## src/rtl/core_run_ctrl.sv

```systemverilog
// core_run_ctrl -- debug run-control sequencer for the Tachyon core pipeline.
//
// Sits between the core debug register port and Fetch. It halts Fetch and waits
// for the pipeline to drain. While halted it injects ITR instructions one at a
// time and waits for each to retire or time out. It resumes on command and
// serves the CTRL / STATUS / ITR debug registers.
//
// Ports:
//   clk, rst        core clock, synchronous active-high reset
//   dbg_on_rst      leave reset in HALTED instead of RUN
//   dbg_req         1-cycle register access strobe; dbg_wr_rd selects write(1)/read(0)
//   dbg_addr        register index (0 CTRL, 1 STATUS, 3 ITR)
//   dbg_wdata       write data
//   dbg_rdata       read data, registered, held until the next read
//   dbg_rd_ready    1-cycle pulse one cycle after a read strobe
//   fetch_halt      Fetch must not issue program fetches (all states except RUN)
//   itr_valid       injected instruction valid (ITR_ISSUE only)
//   itr_insn        injected instruction, stable while itr_valid
//   itr_ready       Fetch accepts itr_insn
//   wb_retire       Writeback retired an instruction
//   halted          core is in HALTED
module core_run_ctrl #(
   parameter int DBG_ADDR_WIDTH = 5,
   parameter int DATA_WIDTH     = 32,
   parameter int DRAIN_CYCLES   = 6,
   parameter int ITR_TIMEOUT    = 12
) (
   input  logic                      clk,
   input  logic                      rst,
   input  logic                      dbg_on_rst,
   input  logic                      dbg_req,
   input  logic                      dbg_wr_rd,
   input  logic [DBG_ADDR_WIDTH-1:0] dbg_addr,
   input  logic [DATA_WIDTH-1:0]     dbg_wdata,
   output logic [DATA_WIDTH-1:0]     dbg_rdata,
   output logic                      dbg_rd_ready,
   output logic                      fetch_halt,
   output logic                      itr_valid,
   output logic [DATA_WIDTH-1:0]     itr_insn,
   input  logic                      itr_ready,
   input  logic                      wb_retire,
   output logic                      halted
);

   localparam int CNT_MAX = (DRAIN_CYCLES > ITR_TIMEOUT) ? DRAIN_CYCLES : ITR_TIMEOUT;
   localparam int CNT_W   = (CNT_MAX > 1) ? $clog2(CNT_MAX) : 1;

   localparam logic [CNT_W-1:0] DRAIN_LOAD = CNT_W'(DRAIN_CYCLES - 1);
   localparam logic [CNT_W-1:0] ITR_LOAD   = CNT_W'(ITR_TIMEOUT - 1);

   localparam logic [DBG_ADDR_WIDTH-1:0] ADDR_CTRL   = DBG_ADDR_WIDTH'(0);
   localparam logic [DBG_ADDR_WIDTH-1:0] ADDR_STATUS = DBG_ADDR_WIDTH'(1);
   localparam logic [DBG_ADDR_WIDTH-1:0] ADDR_ITR    = DBG_ADDR_WIDTH'(3);

   typedef enum logic [2:0] {
      ST_RUN       = 3'd0,
      ST_HALTING   = 3'd1,
      ST_HALTED    = 3'd2,
      ST_ITR_ISSUE = 3'd3,
      ST_ITR_WAIT  = 3'd4
   } state_e;

   state_e                  state_q, state_d;
   logic [CNT_W-1:0]        cnt_q, cnt_d;
   logic [DATA_WIDTH-1:0]   itr_insn_q, itr_insn_d;
   logic [DATA_WIDTH-1:0]   rdata_q, rdata_d;
   logic                    rd_ready_q, rd_ready_d;
   logic                    itr_err_q, itr_err_d;
   logic                    itr_tmo_q, itr_tmo_d;
   logic [7:0]              retired_q, retired_d;
   logic                    fetch_halt_q, halted_q, itr_valid_q;

   logic                    wr_ctrl, wr_itr, rd_req;
   logic [DATA_WIDTH-1:0]   status_w;

   assign wr_ctrl = dbg_req & dbg_wr_rd & (dbg_addr == ADDR_CTRL);
   assign wr_itr  = dbg_req & dbg_wr_rd & (dbg_addr == ADDR_ITR);
   assign rd_req  = dbg_req & ~dbg_wr_rd;

   always_comb begin
      status_w        = '0;
      status_w[2:0]   = state_q;
      status_w[3]     = itr_err_q;
      status_w[4]     = itr_tmo_q;
      status_w[15:8]  = retired_q;
   end

   always_comb begin
      state_d    = state_q;
      cnt_d      = cnt_q;
      itr_insn_d = itr_insn_q;
      itr_err_d  = itr_err_q;
      itr_tmo_d  = itr_tmo_q;
      retired_d  = retired_q;
      rdata_d    = rdata_q;
      rd_ready_d = rd_req;

      if (rd_req) begin
         rdata_d = (dbg_addr == ADDR_STATUS) ? status_w : '0;
      end

      // Clear is applied first so that any sticky set below in the same cycle wins.
      if (wr_ctrl && dbg_wdata[2]) begin
         itr_err_d = 1'b0;
         itr_tmo_d = 1'b0;
      end
      if (wr_itr && (state_q != ST_HALTED)) begin
         itr_err_d = 1'b1;
      end

      case (state_q)
         ST_RUN: begin
            if (wr_ctrl && dbg_wdata[0]) begin
               state_d = ST_HALTING;
               cnt_d   = DRAIN_LOAD;
            end
         end
         ST_HALTING: begin
            if (cnt_q == '0) state_d = ST_HALTED;
            else             cnt_d   = cnt_q - 1'b1;
         end
         ST_HALTED: begin
            if (wr_itr) begin
               state_d    = ST_ITR_ISSUE;
               itr_insn_d = dbg_wdata;
            end else if (wr_ctrl && dbg_wdata[1]) begin
               state_d = ST_RUN;
            end
         end
         ST_ITR_ISSUE: begin
            if (itr_valid_q && itr_ready) begin
               state_d = ST_ITR_WAIT;
               cnt_d   = ITR_LOAD;
            end
         end
         ST_ITR_WAIT: begin
            // A retire in the last timeout cycle still counts as a retire.
            if (wb_retire) begin
               state_d   = ST_HALTED;
               retired_d = retired_q + 8'd1;
            end else if (cnt_q == '0) begin
               state_d   = ST_HALTED;
               itr_tmo_d = 1'b1;
            end else begin
               cnt_d = cnt_q - 1'b1;
            end
         end
         default: state_d = ST_RUN;
      endcase
   end

   // Status outputs are registered from the next state so they line up with state_q.
   always_ff @(posedge clk) begin
      if (rst) begin
         state_q      <= dbg_on_rst ? ST_HALTED : ST_RUN;
         fetch_halt_q <= dbg_on_rst;
         halted_q     <= dbg_on_rst;
         itr_valid_q  <= 1'b0;
         cnt_q        <= '0;
         itr_insn_q   <= '0;
         rdata_q      <= '0;
         rd_ready_q   <= 1'b0;
         itr_err_q    <= 1'b0;
         itr_tmo_q    <= 1'b0;
         retired_q    <= '0;
      end else begin
         state_q      <= state_d;
         fetch_halt_q <= (state_d != ST_RUN);
         halted_q     <= (state_d == ST_HALTED);
         itr_valid_q  <= (state_d == ST_ITR_ISSUE);
         cnt_q        <= cnt_d;
         itr_insn_q   <= itr_insn_d;
         rdata_q      <= rdata_d;
         rd_ready_q   <= rd_ready_d;
         itr_err_q    <= itr_err_d;
         itr_tmo_q    <= itr_tmo_d;
         retired_q    <= retired_d;
      end
   end

   assign dbg_rdata    = rdata_q;
   assign dbg_rd_ready = rd_ready_q;
   assign fetch_halt   = fetch_halt_q;
   assign halted       = halted_q;
   assign itr_valid    = itr_valid_q;
   assign itr_insn     = itr_insn_q;

endmodule
```

## config.mk

```make
export PLATFORM = asap7
export DESIGN_NAME = core_run_ctrl
export DESIGN_NICKNAME = d
export VERILOG_FILES = /design/src/rtl/core_run_ctrl.sv
export SDC_FILE = /design/constraint.sdc
export NUM_CORES = 1
export LEC_CHECK = 0
export BUFFER_PORTS_ARGS = -buffer_cell BUFx2_ASAP7_75t_R
export CORE_MARGIN = 1.2
export CORE_UTILIZATION = 30
export CORNER = BC
export CTS_CLUSTER_SIZE = 30
export DETAILED_ROUTE_END_ITERATION = 10
export MAX_ROUTING_LAYER = M5
export SLEW_MARGIN = 20
export SYNTH_ARGS = -nofsm -noshare
export SYNTH_HDL_FRONTEND = slang
export SYNTH_SLANG_ARGS = --single-unit
```

## constraint.sdc

```tcl
# times in ps, capacitances in fF
create_clock -name clk -period 230 [get_ports clk]
set_clock_uncertainty 20 [all_clocks]
set_input_delay 34.5 -clock clk [delete_from_list [all_inputs] [get_ports clk]]
set_output_delay 34.5 -clock clk [all_outputs]
set_load 2 [all_outputs]
```

==> impl_results.html, run 1 <==
<table>
<tr><th>Metric</th><th>Value</th></tr>
<tr><th colspan="2">Outcome</th></tr>
<tr><td>Outcome</td><td>finished clean</td></tr>
<tr><th colspan="2">Setup path</th></tr>
<tr><td>Standard cell with the maximum stage delay on the critical path</td><td>OR5x1_ASAP7_75t_R</td></tr>
<tr><td>Critical path launch point type</td><td>register</td></tr>
<tr><td>Crit-path max cell delay</td><td>45 ps</td></tr>
<tr><td>Kind of cell adding the most delay to the critical path</td><td>simple AND/OR/NAND/NOR gates</td></tr>
<tr><td>Setup Crit Path Kind</td><td>register to register</td></tr>
<tr><td>CP Cell Sequence</td><td>BUFx3 &gt; NAND2x2 &gt; OR4x1 &gt; OR5x1 &gt; XOR2x2 &gt; AND2x2</td></tr>
<tr><td>Critical Path RT</td><td>249 ps</td></tr>
<tr><td>Count of buffer and inverter cells on the critical path</td><td>1</td></tr>
<tr><td>Arrival time of data at the critical path endpoint</td><td>238 ps</td></tr>
<tr><td>Nature of the critical path endpoint</td><td>register</td></tr>
<tr><td>Worst Path Max Fanout</td><td>6</td></tr>
<tr><th colspan="2">Floorplan</th></tr>
<tr><td># rows</td><td>44</td></tr>
<tr><td>Boundary pin count</td><td>112</td></tr>
<tr><td>Standard cell core area</td><td>145.0 um^2</td></tr>
<tr><td>Horizontal die dimension</td><td>14.70 um</td></tr>
<tr><td>DIE HEIGHT</td><td>14.70 um</td></tr>
<tr><td>Total Die Area</td><td>216.0 um^2</td></tr>
<tr><td>Initial cell density of the core</td><td>31.30%</td></tr>
<tr><th colspan="2">Placement</th></tr>
<tr><td>Count of buffers from port buffering</td><td>92</td></tr>
<tr><td>Cell Count Post-Placement</td><td>523</td></tr>
<tr><td>Dpl hpwl</td><td>737.4 um</td></tr>
<tr><td>Routability Congestion</td><td>0.5777</td></tr>
<tr><th colspan="2">Job</th></tr>
<tr><td>Max capacitance violation total</td><td>0</td></tr>
<tr><th colspan="2">Logic synthesis</th></tr>
<tr><td>Synth Warn #</td><td>1</td></tr>
<tr><td>Number of library cell types mapped by synthesis</td><td>38</td></tr>
<tr><td>Adder and majority gate portion of the synthesized area</td><td>0%</td></tr>
<tr><td>Xor/xnor share of the synthesized area</td><td>2.153%</td></tr>
<tr><td>Netlist area before placement</td><td>45.37 um^2</td></tr>
<tr><td>Mapped Avg Cell Area</td><td>0.1304 um^2</td></tr>
<tr><td>Yosys reg bits</td><td>66</td></tr>
<tr><td>Post-synthesis simple-gate area fraction</td><td>21.47%</td></tr>
<tr><td>Gate count of the mapped netlist</td><td>348</td></tr>
<tr><td>FFs w/ async S/R, synth</td><td>0%</td></tr>
<tr><td>Main synth FF type</td><td>DFFHQNx1_ASAP7_75t_R</td></tr>
<tr><td>Sequential share of the synthesized area</td><td>42.42%</td></tr>
<tr><td>Compound-gate portion of the synthesized area</td><td>19.38%</td></tr>
<tr><td>Largest family of logic cells by synthesized area</td><td>simple AND/OR/NAND/NOR gates</td></tr>
<tr><th colspan="2">Drt</th></tr>
<tr><td>Starting DRT DRC Count</td><td>76</td></tr>
<tr><td>Final Routed Wirelength</td><td>1.005 mm</td></tr>
<tr><td>Routed wl M3</td><td>417 um</td></tr>
<tr><td>Residual DRC</td><td>0</td></tr>
<tr><td>Via count</td><td>3,509</td></tr>
<tr><td>Per-cell routed wire length</td><td>1.661 um</td></tr>
<tr><td>M2 routed wirelength after detailed routing</td><td>422 um</td></tr>
<tr><td>Number of nets with antenna violations after detailed routing</td><td>0</td></tr>
<tr><td>Via-per-instance ratio</td><td>5.800</td></tr>
<tr><td>Router iterations before antenna repair</td><td>2</td></tr>
<tr><td>M4 wire length</td><td>99 um</td></tr>
<tr><th colspan="2">Clock network</th></tr>
<tr><td>Number of sinks on the clock net</td><td>66</td></tr>
<tr><td>Root cell of the clock tree</td><td>BUFx4_ASAP7_75t_R</td></tr>
<tr><td>CTS tree</td><td>done</td></tr>
<tr><td>Number of H-tree levels</td><td>3</td></tr>
<tr><td>Clk slew on worst S/H paths</td><td>16 ps</td></tr>
<tr><td>TritonCTS buffer count</td><td>9</td></tr>
<tr><td>Post_cts resized</td><td>0</td></tr>
<tr><td>Number of buffers between clock root and the deepest sink</td><td>2</td></tr>
<tr><td>Worst-Skew Late Latency</td><td>46 ps</td></tr>
<tr><th colspan="2">Final layout</th></tr>
<tr><td>Number of standard cells in the final layout excluding fillers</td><td>605</td></tr>
<tr><td>Fraction of final layout cells with drive strength greater than 1</td><td>52.42%</td></tr>
<tr><td>Count of fill cells added during filler insertion</td><td>727</td></tr>
<tr><td>Post-synthesis to final-layout area growth</td><td>32.39%</td></tr>
<tr><td>Most frequent cells in the layout</td><td>BUFx2_ASAP7_75t_R, DFFHQNx1_ASAP7_75t_R, INVx1_ASAP7_75t_R, NAND2x1_ASAP7_75t_R, OA211x2_ASAP7_75t_R</td></tr>
<tr><td>Post-layout utilization of the core</td><td>41.43%</td></tr>
<tr><td>Final layout net count</td><td>557</td></tr>
<tr><td>Most common cell after layout, fill and taps aside</td><td>BUFx2_ASAP7_75t_R</td></tr>
<tr><td>N_diodes</td><td>0</td></tr>
<tr><th colspan="2">STA</th></tr>
<tr><td>Slew of the pin with the lowest slew margin</td><td>69.02 ps</td></tr>
<tr><td>Setup repair after global routing missed its margin</td><td>no</td></tr>
<tr><td>Final max-slew violation count</td><td>0</td></tr>
<tr><td>Portion of the clock cycle consumed by the worst path in the final layout</td><td>95.01%</td></tr>
<tr><td>Min Hold Slack</td><td>2.410 ps</td></tr>
<tr><td>Setup Total Neg Slack</td><td>0 ps</td></tr>
<tr><td>Number of setup violations in the final report</td><td>0</td></tr>
<tr><td>Endpoints failing hold</td><td>0</td></tr>
<tr><td>Min cycle time layout</td><td>218.5 ps</td></tr>
<tr><td>Rel. slew slack</td><td>78.43%</td></tr>
<tr><td>Highest clock rate</td><td>4576 MHz</td></tr>
<tr><th colspan="2">Power</th></tr>
<tr><td>Combinational cell fraction of total power</td><td>10.1%</td></tr>
<tr><td>Power density over the cells</td><td>14,980 nW/um^2</td></tr>
<tr><td>Design internal power</td><td>0.0007036 W</td></tr>
<tr><td>Worst supply voltage drop on vdd</td><td>3.860 mV</td></tr>
<tr><td>Switching Power</td><td>0.0001959 W</td></tr>
<tr><td>Share of power burned in the clock network</td><td>41.2%</td></tr>
<tr><td>Seq pwr share</td><td>48.7%</td></tr>
<tr><td>Static power due to leakage</td><td>37.67 nW</td></tr>
<tr><td>Sw frac</td><td>21.78%</td></tr>
<tr><th colspan="2">GRT</th></tr>
<tr><td>Tot GR Track Use</td><td>7.456%</td></tr>
<tr><td>Total congestion overflow after global routing</td><td>0</td></tr>
<tr><td>Global-route wire length before repair</td><td>1.556 mm</td></tr>
<tr><td>Maximum number of pins on one net before global-route repair</td><td>33</td></tr>
<tr><td>Number of global-route vias before repair</td><td>3,390</td></tr>
<tr><th colspan="2">Worst hold path</th></tr>
<tr><td>Kind of path behind the tightest hold check</td><td>primary input to register</td></tr>
</table>
[layer usage]
metal | vias to the layer above | track usage [%] | share of wire, %
M7 | - | - | 0
M6 | 0 | - | 0
M5 | 0 | 3.578 | 6.5
M4 | 63 | 2.095 | 9.9
M3 | 199 | 9.748 | 41
M2 | 1811 | 12.96 | 42
M1 | 1436 | - | -
[power groups by stage]
| stage | registers [W] | logic, W | clock network [W] |
|---|---|---|---|
| final | 0.000438 | 0.0000913 | 0.000370 |
| after global routing | 0.000437 | 0.0000959 | 0.000390 |
| after floorplan | 0.000454 | 0.0000459 | 0 |
| after detailed placement | 0.000453 | 0.0000660 | 0 |
| after CTS | 0.000438 | 0.0000910 | 0.000377 |
| after global placement | 0.000453 | 0.0000658 | 0 |
[final timing paths]
| path | depth (start not counted) | to | slack [ps] | from |
|---|---|---|---|---|
| max | 6 | retired_q[5]$_SDFFE_PP0P_ | 11 | state_q[0]$_SDFF_PP0_ |
| min | 4 | dbg_rd_ready$_SDFF_PP0_ | 2 | dbg_wr_rd |
| max reg2reg | 6 | retired_q[5]$_SDFFE_PP0P_ | 11 | state_q[0]$_SDFF_PP0_ |
| min reg2reg | 1 | cnt_q[2]$_SDFFE_PP0P_ | 28 | cnt_q[2]$_SDFFE_PP0P_ |
[registers in the layout, indices dropped and copies added (netlist names)]
register	count
dbg_rdata	13
itr_err_q	1
halted	1
fetch_halt	1
itr_insn	32
dbg_rd_ready	1
state_q	3
itr_valid	1
cnt_q	4
itr_tmo_q	1
retired_q	8
[worst register-to-register path, stage by stage, from the launching register on]
cell                  delay (ps)
DFFHQNx1_ASAP7_75t_R          40
BUFx3_ASAP7_75t_R             21
NAND2x2_ASAP7_75t_R           11
OR4x1_ASAP7_75t_R             31
OR5x1_ASAP7_75t_R             45
XOR2x2_ASAP7_75t_R            29
AND2x2_ASAP7_75t_R            14
[cell type report]
class	instances	area, um^2	share of cell area [%]
Sequential cell	66	19.25	32.04
Tap cell	88	2.566	4.272
Tie cell	19	0.8311	1.383
Timing Repair Buffer	175	13.17	21.92
Inverter	61	2.741	4.563
Multi-Input combinational cell	181	19.52	32.50
Clock buffer	15	1.997	3.325
[metrics by stage]
step                setup WS, ps  total power (W)  instance area, um^2
finish                     11.48        0.0008996                60.07
global route               5.550        0.0009231                60.07
CTS                        11.98        0.0009057                60.07
detailed placement         8.219        0.0005191                53.19
global placement           8.857        0.0005189                53.19
floorplan                  12.67        0.0004994                46.16
[synth_stat cells, types with 2 or more instances]
cell type	count	area [um^2]
OR5x1_ASAP7_75t_R	3	0.3499
AOI211x1_ASAP7_75t_R	2	0.3499
AND3x1_ASAP7_75t_R	7	0.6124
NOR3x1_ASAP7_75t_R	2	0.3208
AND4x1_ASAP7_75t_R	6	0.6124
XNOR2x2_ASAP7_75t_R	2	0.3208
INVx2_ASAP7_75t_R	3	0.1750
OR2x2_ASAP7_75t_R	3	0.2624
OR3x1_ASAP7_75t_R	6	0.5249
AND5x1_ASAP7_75t_R	2	0.2333
AND3x2_ASAP7_75t_R	2	0.2041
XOR2x2_ASAP7_75t_R	3	0.4811
BUFx4f_ASAP7_75t_R	4	0.4666
DFFHQNx1_ASAP7_75t_R	66	19.25
OR4x1_ASAP7_75t_R	5	0.5103
AND2x2_ASAP7_75t_R	23	2.012
NAND2x1_ASAP7_75t_R	40	3.499
NOR2x1_ASAP7_75t_R	4	0.3499
INVx1_ASAP7_75t_R	57	2.493
AO21x1_ASAP7_75t_R	3	0.2624
BUFx3_ASAP7_75t_R	2	0.1750
AOI21x1_ASAP7_75t_R	4	0.4666
BUFx6f_ASAP7_75t_R	3	0.4374
OA211x2_ASAP7_75t_R	34	3.966
BUFx12f_ASAP7_75t_R	3	0.7873
OAI21x1_ASAP7_75t_R	2	0.2333
BUFx2_ASAP7_75t_R	27	1.968
OAI22x1_ASAP7_75t_R	15	2.187
OA21x2_ASAP7_75t_R	6	0.6124
[logic make-up after synthesis]
kind of cell              after synthesis
and+or+nand+nor                       105
buffers and inverters                 100
AOI/OAI and AO/OA                      70
DFF                                    66
xor gates and xnor gates                6
other                                   1
[what timing repair did]
action	CTS	global route
hold endpoints to repair	43	0
hold buffers	67	0
setup buffers	0	0
(Power assumes the default switching activity.)
==> run 2, diff against run 1 <==
- PLACE_DENSITY_LB_ADDON: default -> 0.05
==> run 2 against run 1 <==
Compared with the run above:
- sequential cell count unchanged
- core utilization is 0.13 points lower
- final area shrank 0.32%
- via count down 2.4%
- hold slack improved by 0.89 ps
==> impl_results.html, run 2 (synthesis results as in run 1) <==
<table>
<tr><th>Metric</th><th>Value</th></tr>
<tr><th colspan="2">Floorplan</th></tr>
<tr><td>DIE HEIGHT</td><td>14.70 um (unchanged)</td></tr>
<tr><td># rows</td><td>44 (unchanged)</td></tr>
<tr><td>Total Die Area</td><td>216.0 um^2 (unchanged)</td></tr>
<tr><td>Boundary pin count</td><td>112 (unchanged)</td></tr>
<tr><td>Standard cell core area</td><td>145.0 um^2 (unchanged)</td></tr>
<tr><td>Horizontal die dimension</td><td>14.70 um (unchanged)</td></tr>
<tr><td>Initial cell density of the core</td><td>31.30% (unchanged)</td></tr>
<tr><th colspan="2">Placement</th></tr>
<tr><td>Area of placed instances</td><td>53.25 um^2 (was 53.19 um^2)</td></tr>
<tr><td>Dpl hpwl</td><td>725.3 um (was 737.4 um)</td></tr>
<tr><td>Count of buffers from port buffering</td><td>92 (unchanged)</td></tr>
<tr><td>Routability Congestion</td><td>0.5849 (was 0.5777)</td></tr>
<tr><td>Cell Count Post-Placement</td><td>523 (unchanged)</td></tr>
<tr><th colspan="2">Clock network</th></tr>
<tr><td>Root cell of the clock tree</td><td>BUFx4_ASAP7_75t_R (unchanged)</td></tr>
<tr><td>CTS tree</td><td>done (unchanged)</td></tr>
<tr><td>Number of buffers between clock root and the deepest sink</td><td>2 (unchanged)</td></tr>
<tr><td>Number of H-tree levels</td><td>3 (unchanged)</td></tr>
<tr><td>Worst-Skew Late Latency</td><td>46 ps (about the same)</td></tr>
<tr><td>TritonCTS buffer count</td><td>9 (unchanged)</td></tr>
<tr><td>Post_cts resized</td><td>0 (unchanged)</td></tr>
<tr><td>Number of sinks on the clock net</td><td>66 (unchanged)</td></tr>
<tr><td>Clk slew on worst S/H paths</td><td>16 ps (about the same)</td></tr>
<tr><td>Post CTS Setup Buffer Count</td><td>0 (unchanged)</td></tr>
<tr><th colspan="2">STA</th></tr>
<tr><td>Min Hold Slack</td><td>3.300 ps (was 2.410 ps)</td></tr>
<tr><td>Endpoints failing hold</td><td>0 (unchanged)</td></tr>
<tr><td>Final max-slew violation count</td><td>0 (unchanged)</td></tr>
<tr><td>Setup Total Neg Slack</td><td>0 ps (unchanged)</td></tr>
<tr><td>Min cycle time layout</td><td>221.5 ps (was 218.5 ps)</td></tr>
<tr><td>Rel. slew slack</td><td>78.34% (was 78.43%)</td></tr>
<tr><td>Highest clock rate</td><td>4514 MHz (was 4576 MHz)</td></tr>
<tr><td>Setup repair after global routing missed its margin</td><td>no (unchanged)</td></tr>
<tr><td>Number of setup violations in the final report</td><td>0 (unchanged)</td></tr>
<tr><td>Portion of the clock cycle consumed by the worst path in the final layout</td><td>96.32% (was 95.01%)</td></tr>
<tr><td>Slew of the pin with the lowest slew margin</td><td>69.31 ps (was 69.02 ps)</td></tr>
<tr><th colspan="2">Final layout</th></tr>
<tr><td>Most common cell after layout, fill and taps aside</td><td>BUFx2_ASAP7_75t_R (unchanged)</td></tr>
<tr><td>Post-synthesis to final-layout area growth</td><td>31.97% (was 32.39%)</td></tr>
<tr><td>Fraction of final layout cells with drive strength greater than 1</td><td>52.69% (was 52.42%)</td></tr>
<tr><td>Number of standard cells in the final layout excluding fillers</td><td>608 (was 605)</td></tr>
<tr><td>Final layout net count</td><td>559 (was 557)</td></tr>
<tr><td>Count of fill cells added during filler insertion</td><td>789 (was 727)</td></tr>
<tr><td>Post-layout utilization of the core</td><td>41.30% (was 41.43%)</td></tr>
<tr><td>Final non-filler cell area</td><td>59.88 um^2 (was 60.07 um^2)</td></tr>
<tr><td>N_diodes</td><td>0 (unchanged)</td></tr>
<tr><td>Number of flip-flops under the largest register name</td><td>32 (unchanged)</td></tr>
<tr><td>Most frequent cells in the layout</td><td>BUFx2_ASAP7_75t_R, DFFHQNx1_ASAP7_75t_R, INVx1_ASAP7_75t_R, NAND2x1_ASAP7_75t_R, OA211x2_ASAP7_75t_R (unchanged)</td></tr>
<tr><th colspan="2">Drt</th></tr>
<tr><td>Via count</td><td>3,426 (was 3,509)</td></tr>
<tr><td>M4 wire length</td><td>92 um (was 99 um)</td></tr>
<tr><td>Routed wl M3</td><td>425 um (was 417 um)</td></tr>
<tr><td>Final Routed Wirelength</td><td>991 um (was 1.005 mm)</td></tr>
<tr><td>Number of nets with antenna violations after detailed routing</td><td>0 (unchanged)</td></tr>
<tr><td>Per-cell routed wire length</td><td>1.630 um (was 1.661 um)</td></tr>
<tr><td>M2 routed wirelength after detailed routing</td><td>405 um (was 422 um)</td></tr>
<tr><td>Starting DRT DRC Count</td><td>97 (was 76)</td></tr>
<tr><td>Residual DRC</td><td>0 (unchanged)</td></tr>
<tr><td>Via-per-instance ratio</td><td>5.635 (was 5.800)</td></tr>
<tr><td>Router iterations before antenna repair</td><td>4 (was 2)</td></tr>
<tr><th colspan="2">Setup path</th></tr>
<tr><td>Nature of the critical path endpoint</td><td>register (unchanged)</td></tr>
<tr><td>Setup Crit Path Kind</td><td>register to register (unchanged)</td></tr>
<tr><td>Critical path launch point type</td><td>register (unchanged)</td></tr>
<tr><td>Critical Path RT</td><td>246 ps (was 249 ps)</td></tr>
<tr><td>Arrival time of data at the critical path endpoint</td><td>238 ps (about the same)</td></tr>
<tr><td>Worst Path Max Fanout</td><td>5 (was 6)</td></tr>
<tr><th colspan="2">Job</th></tr>
<tr><td>Max capacitance violation total</td><td>0 (unchanged)</td></tr>
<tr><th colspan="2">GRT</th></tr>
<tr><td>Maximum number of pins on one net before global-route repair</td><td>36 (was 33)</td></tr>
<tr><td>Tot GR Track Use</td><td>7.660% (was 7.456%)</td></tr>
<tr><td>Total congestion overflow after global routing</td><td>0 (unchanged)</td></tr>
<tr><td>Number of global-route vias before repair</td><td>3,400 (was 3,390)</td></tr>
<tr><td>Global-route wire length before repair</td><td>1.594 mm (was 1.556 mm)</td></tr>
<tr><th colspan="2">Power</th></tr>
<tr><td>Static power due to leakage</td><td>37.41 nW (was 37.67 nW)</td></tr>
<tr><td>Worst supply voltage drop on vdd</td><td>3.064 mV (was 3.860 mV)</td></tr>
<tr><td>Power density over the cells</td><td>13,910 nW/um^2 (was 14,980 nW/um^2)</td></tr>
<tr><th colspan="2">Outcome</th></tr>
<tr><td>Outcome</td><td>finished clean (unchanged)</td></tr>
<tr><th colspan="2">Worst hold path</th></tr>
<tr><td>Kind of path behind the tightest hold check</td><td>primary input to register (unchanged)</td></tr>
</table>
-- run 2: cell type report --
type | instances | area (um^2) | share of cell area (%)
repair buffers | 177 | 13.37 | 22.33
multi-input cells | 181 | 19.52 | 32.60
clock inverters | 1 | 0.07290 | 0.1217
inverters | 61 | 2.741 | 4.578
clock buffers | 15 | 1.531 | 2.557
tie cells | 19 | 0.8311 | 1.388
flip-flops and latches | 66 | 19.25 | 32.14
well taps | 88 | 2.566 | 4.285
-- run 2: power by group --
group	leakage [nW]	internal (W)	switching [W]
clock	1.17	0.000148	0.000154
sequential	10.8	0.000436	0.00000281
combinational	25.4	0.0000485	0.0000431
total	37.4	0.000632	0.000200
-- run 2: final timing paths --
kind / startpoint / endpoint / slack (ps) / cells past startpoint
setup / recovery: state_q[2]$_SDFF_PP0_ / cnt_q[1]$_SDFFE_PP0P_ / 8 / 6
hold / removal: dbg_wdata[0] / itr_insn[0]$_SDFFE_PP0P_ / 3 / 3
hold reg to reg: cnt_q[2]$_SDFFE_PP0P_ / cnt_q[2]$_SDFFE_PP0P_ / 28 / 1
setup reg to reg: state_q[2]$_SDFF_PP0_ / cnt_q[1]$_SDFFE_PP0P_ / 8 / 6
-- run 2: through the flow --
stage / total power, W / setup slack (ps)
floorplan: 0.0004994 / 12.67
global placement: 0.0005205 / 7.362
detailed placement: 0.0005205 / 5.596
CTS: 0.0008410 / 9.737
global route: 0.0008599 / 4.362
finish: 0.0008327 / 8.475
-- run 2: timing repair --
action | CTS | global route
hold endpoints to repair | 42 | 0
hold buffers | 69 | 0
endpoints found under the setup margin | 0 | 0
-- run 2: metal layers --
layer,part of all wire [%],global-route usage [%],vias to the layer above
M3,43,10.26,179
M4,9.3,2.558,65
M7,0,-,-
M6,0,-,0
M2,41,12.75,1741
M1,-,-,1441
M5,6.7,3.578,0
-- run 2: worst max-delay path: stages (launching register included) --
cell and delay (ps):
DFFHQNx1_ASAP7_75t_R 53, BUFx3_ASAP7_75t_R 21, XOR2x1_ASAP7_75t_R 18, AND2x2_ASAP7_75t_R 22, AOI221x1_ASAP7_75t_R 27, OA211x2_ASAP7_75t_R 39, OAI22x1_ASAP7_75t_R 11
==> run 3, diff against run 2 <==
- clock period: 230 -> 205 ps (I/O delays scaled with it)
==> run 3 against run 2 <==
Compared with the run above:
- the run now ends with setup timing unresolved
- global-route usage about the same
- sequential power is 12% higher
- critical path depth is 2 higher
- register-to-register slack lost 16 ps
- hold slack worse by 0.88 ps
- first-iteration DRC count is 41% lower
- fmax rose by 4.1%
- non-clock buffer count is 31 higher
- clock power up 41%
- die area unchanged
- via count is 4.9% higher
- wire length increased by 3.9%
- largest cell class unchanged
==> impl_results.html, run 3 (synthesis results as in run 1) <==
<table>
<tr><th>Metric</th><th>Value</th></tr>
<tr><th colspan="2">Outcome</th></tr>
<tr><td>Outcome</td><td>finished with violations (was finished clean)</td></tr>
<tr><td>Failing checks</td><td>setup timing</td></tr>
<tr><th colspan="2">Clock network</th></tr>
<tr><td>Number of sinks on the clock net</td><td>66 (unchanged)</td></tr>
<tr><td>CTS tree</td><td>done (unchanged)</td></tr>
<tr><td>Number of H-tree levels</td><td>3 (unchanged)</td></tr>
<tr><td>Worst-Skew Late Latency</td><td>46 ps (about the same)</td></tr>
<tr><td>Number of buffers between clock root and the deepest sink</td><td>2 (unchanged)</td></tr>
<tr><td>Root cell of the clock tree</td><td>BUFx4_ASAP7_75t_R (unchanged)</td></tr>
<tr><td>TritonCTS buffer count</td><td>9 (unchanged)</td></tr>
<tr><td>Clk slew on worst S/H paths</td><td>15 ps (was 16 ps)</td></tr>
<tr><th colspan="2">Drt</th></tr>
<tr><td>M2 routed wirelength after detailed routing</td><td>436 um (was 405 um)</td></tr>
<tr><td>Per-cell routed wire length</td><td>1.614 um (was 1.630 um)</td></tr>
<tr><td>Final Routed Wirelength</td><td>1.030 mm (was 991 um)</td></tr>
<tr><td>Residual DRC</td><td>0 (unchanged)</td></tr>
<tr><td>Via-per-instance ratio</td><td>5.635 (about the same)</td></tr>
<tr><td>Routed wl M3</td><td>439 um (was 425 um)</td></tr>
<tr><td>Router iterations before antenna repair</td><td>4 (unchanged)</td></tr>
<tr><td>Number of nets with antenna violations after detailed routing</td><td>0 (unchanged)</td></tr>
<tr><td>Via count</td><td>3,595 (was 3,426)</td></tr>
<tr><td>Starting DRT DRC Count</td><td>57 (was 97)</td></tr>
<tr><td>M4 wire length</td><td>81 um (was 92 um)</td></tr>
<tr><th colspan="2">Floorplan</th></tr>
<tr><td>Horizontal die dimension</td><td>14.70 um (unchanged)</td></tr>
<tr><td>Initial cell density of the core</td><td>31.30% (unchanged)</td></tr>
<tr><td>DIE HEIGHT</td><td>14.70 um (unchanged)</td></tr>
<tr><td>Boundary pin count</td><td>112 (unchanged)</td></tr>
<tr><td>Total Die Area</td><td>216.0 um^2 (unchanged)</td></tr>
<tr><td>Standard cell core area</td><td>145.0 um^2 (unchanged)</td></tr>
<tr><td># rows</td><td>44 (unchanged)</td></tr>
<tr><th colspan="2">STA</th></tr>
<tr><td>Worst Slack Setup Final</td><td>-7.860 ps (was 8.475 ps)</td></tr>
<tr><td>Highest clock rate</td><td>4698 MHz (was 4514 MHz)</td></tr>
<tr><td>Number of setup violations in the final report</td><td>36 (was 0)</td></tr>
<tr><td>Min cycle time layout</td><td>212.9 ps (was 221.5 ps)</td></tr>
<tr><td>Final max-slew violation count</td><td>0 (unchanged)</td></tr>
<tr><td>Endpoints failing hold</td><td>0 (unchanged)</td></tr>
<tr><td>Rel. slew slack</td><td>77.13% (was 78.34%)</td></tr>
<tr><td>Slew of the pin with the lowest slew margin</td><td>73.19 ps (was 69.31 ps)</td></tr>
<tr><td>Portion of the clock cycle consumed by the worst path in the final layout</td><td>103.8% (was 96.32%)</td></tr>
<tr><td>Setup repair after global routing missed its margin</td><td>yes (was no)</td></tr>
<tr><th colspan="2">Final layout</th></tr>
<tr><td>Most common cell after layout, fill and taps aside</td><td>BUFx2_ASAP7_75t_R (unchanged)</td></tr>
<tr><td>Final layout net count</td><td>590 (was 559)</td></tr>
<tr><td>N_diodes</td><td>0 (unchanged)</td></tr>
<tr><td>Final non-filler cell area</td><td>63.70 um^2 (was 59.88 um^2)</td></tr>
<tr><td>Most frequent cells in the layout</td><td>BUFx2_ASAP7_75t_R, DFFHQNx1_ASAP7_75t_R, INVx1_ASAP7_75t_R, NAND2x1_ASAP7_75t_R, BUFx3_ASAP7_75t_R (was BUFx2_ASAP7_75t_R, DFFHQNx1_ASAP7_75t_R, INVx1_ASAP7_75t_R, NAND2x1_ASAP7_75t_R, OA211x2_ASAP7_75t_R)</td></tr>
<tr><td>Post-synthesis to final-layout area growth</td><td>40.39% (was 31.97%)</td></tr>
<tr><td>Fraction of final layout cells with drive strength greater than 1</td><td>55.82% (was 52.69%)</td></tr>
<tr><td>Number of flip-flops under the largest register name</td><td>32 (unchanged)</td></tr>
<tr><th colspan="2">Placement</th></tr>
<tr><td>Routability Congestion</td><td>0.5890 (was 0.5849)</td></tr>
<tr><td>Area of placed instances</td><td>55.13 um^2 (was 53.25 um^2)</td></tr>
<tr><td>Dpl hpwl</td><td>750 um (was 725.3 um)</td></tr>
<tr><td>Count of buffers from port buffering</td><td>92 (unchanged)</td></tr>
<tr><th colspan="2">Power</th></tr>
<tr><td>Total chip power</td><td>0.001030 W (was 0.0008327 W)</td></tr>
<tr><td>Worst supply voltage drop on vdd</td><td>4.342 mV (was 3.064 mV)</td></tr>
<tr><td>Static power due to leakage</td><td>43.25 nW (was 37.41 nW)</td></tr>
<tr><td>Power density over the cells</td><td>16,170 nW/um^2 (was 13,910 nW/um^2)</td></tr>
<tr><th colspan="2">GRT</th></tr>
<tr><td>Global-route wire length before repair</td><td>1.603 mm (was 1.594 mm)</td></tr>
<tr><td>Total congestion overflow after global routing</td><td>0 (unchanged)</td></tr>
<tr><td>Tot GR Track Use</td><td>7.652% (was 7.660%)</td></tr>
<tr><td>Number of global-route vias before repair</td><td>3,613 (was 3,400)</td></tr>
<tr><td>Maximum number of pins on one net before global-route repair</td><td>33 (was 36)</td></tr>
<tr><th colspan="2">Setup path</th></tr>
<tr><td>Nature of the critical path endpoint</td><td>register (unchanged)</td></tr>
<tr><td>Arrival time of data at the critical path endpoint</td><td>231 ps (was 238 ps)</td></tr>
<tr><td>CP Cell Sequence</td><td>BUFx3 &gt; INVx3 &gt; OR3x2 &gt; OR4x2 &gt; BUFx6f &gt; BUFx12f &gt; NAND2x1 &gt; OA211x2 (was BUFx3 &gt; XOR2x1 &gt; AND2x2 &gt; AOI221x1 &gt; OA211x2 &gt; OAI22x1)</td></tr>
<tr><td>Setup Crit Path Kind</td><td>register to register (unchanged)</td></tr>
<tr><td>Crit-path max cell delay</td><td>40 ps (was 53 ps)</td></tr>
<tr><td>Worst Path Max Fanout</td><td>7 (was 5)</td></tr>
<tr><td>Critical Path RT</td><td>224 ps (was 246 ps)</td></tr>
<tr><td>Standard cell with the maximum stage delay on the critical path</td><td>DFFHQNx1_ASAP7_75t_R (unchanged)</td></tr>
<tr><td>Critical path launch point type</td><td>register (unchanged)</td></tr>
<tr><th colspan="2">Worst hold path</th></tr>
<tr><td>Kind of path behind the tightest hold check</td><td>primary input to register (unchanged)</td></tr>
<tr><th colspan="2">Job</th></tr>
<tr><td>Max capacitance violation total</td><td>0 (unchanged)</td></tr>
</table>
==> run 3: metrics by stage <==
step | setup WS (ps) | hold slack [ps] | utilization, % | std cells | setup TNS, ps
2_1_floorplan | -7.812 | 10.21 | - | 366 | -228.0
3_3_place_gp | -10.74 | 27.75 | 38.02 | 543 | -287.9
3_5_place_dp | -12.49 | 27.86 | 38.02 | 543 | -299.8
4_1_cts | -4.398 | 0.7517 | 43.18 | 631 | -82.68
5_1_grt | -12.19 | 0.8968 | 43.94 | 638 | -350.0
6_report | -7.860 | 2.417 | 43.94 | 638 | -147.5
==> run 3: cell type report <==
type | instances | area [um^2]
flip-flops and latches | 66 | 19.26
tie cells | 19 | 0.8311
fillers | 795 | 81.28
well taps | 88 | 2.566
repair buffers | 208 | 16.65
inverters | 61 | 2.756
clock buffers | 15 | 2.041
multi-input cells | 181 | 19.60
==> run 3: layer usage <==
metal / vias up / GRT usage [%] / share of wire [%]
M2: 1864 / 12.84 / 42
M7: - / - / 0
M3: 157 / 10.20 / 43
M4: 71 / 2.336 / 7.9
M5: 0 / 3.752 / 7.0
M6: 0 / - / 0
M1: 1503 / - / -
==> run 3: worst max-delay path, delay by kind of cell, from the launching register on <==
family	cells	cell delay, ps
buf+inv	4	54
flops	1	40
simple gates	3	68
compound gates	1	20
==> run 3: path summary, 6_finish.rpt <==
path / startpoint / to / slack, ps / cells past startpoint
min: dbg_on_rst / state_q[1]$_DFF_P_ / 2 / 5
max reg2reg: state_q[0]$_SDFF_PP0_ / itr_insn[21]$_SDFFE_PP0P_ / -8 / 8
min reg2reg: cnt_q[3]$_SDFFE_PP0P_ / cnt_q[3]$_SDFFE_PP0P_ / 28 / 2
max: state_q[0]$_SDFF_PP0_ / itr_insn[21]$_SDFFE_PP0P_ / -8 / 8
==> run 3: what timing repair did <==
| action | CTS | global route |
|---|---|---|
| hold buffers | 70 | 0 |
| resized for setup | 2 | 12 |
| hold endpoints to repair | 42 | 0 |
| setup buffers | 3 | 4 |
| endpoints found under the setup margin | 37 | 41 |
| gates cloned | 0 | 3 |
| pin swaps | 7 | 1 |
==> run 3: power by group <==
part           total, W  internal [W]  switching [W]  leakage, nW
sequential     0.000491      0.000489     0.00000213         10.9
clock          0.000427      0.000253       0.000174         1.73
combinational  0.000112     0.0000608      0.0000511         30.6
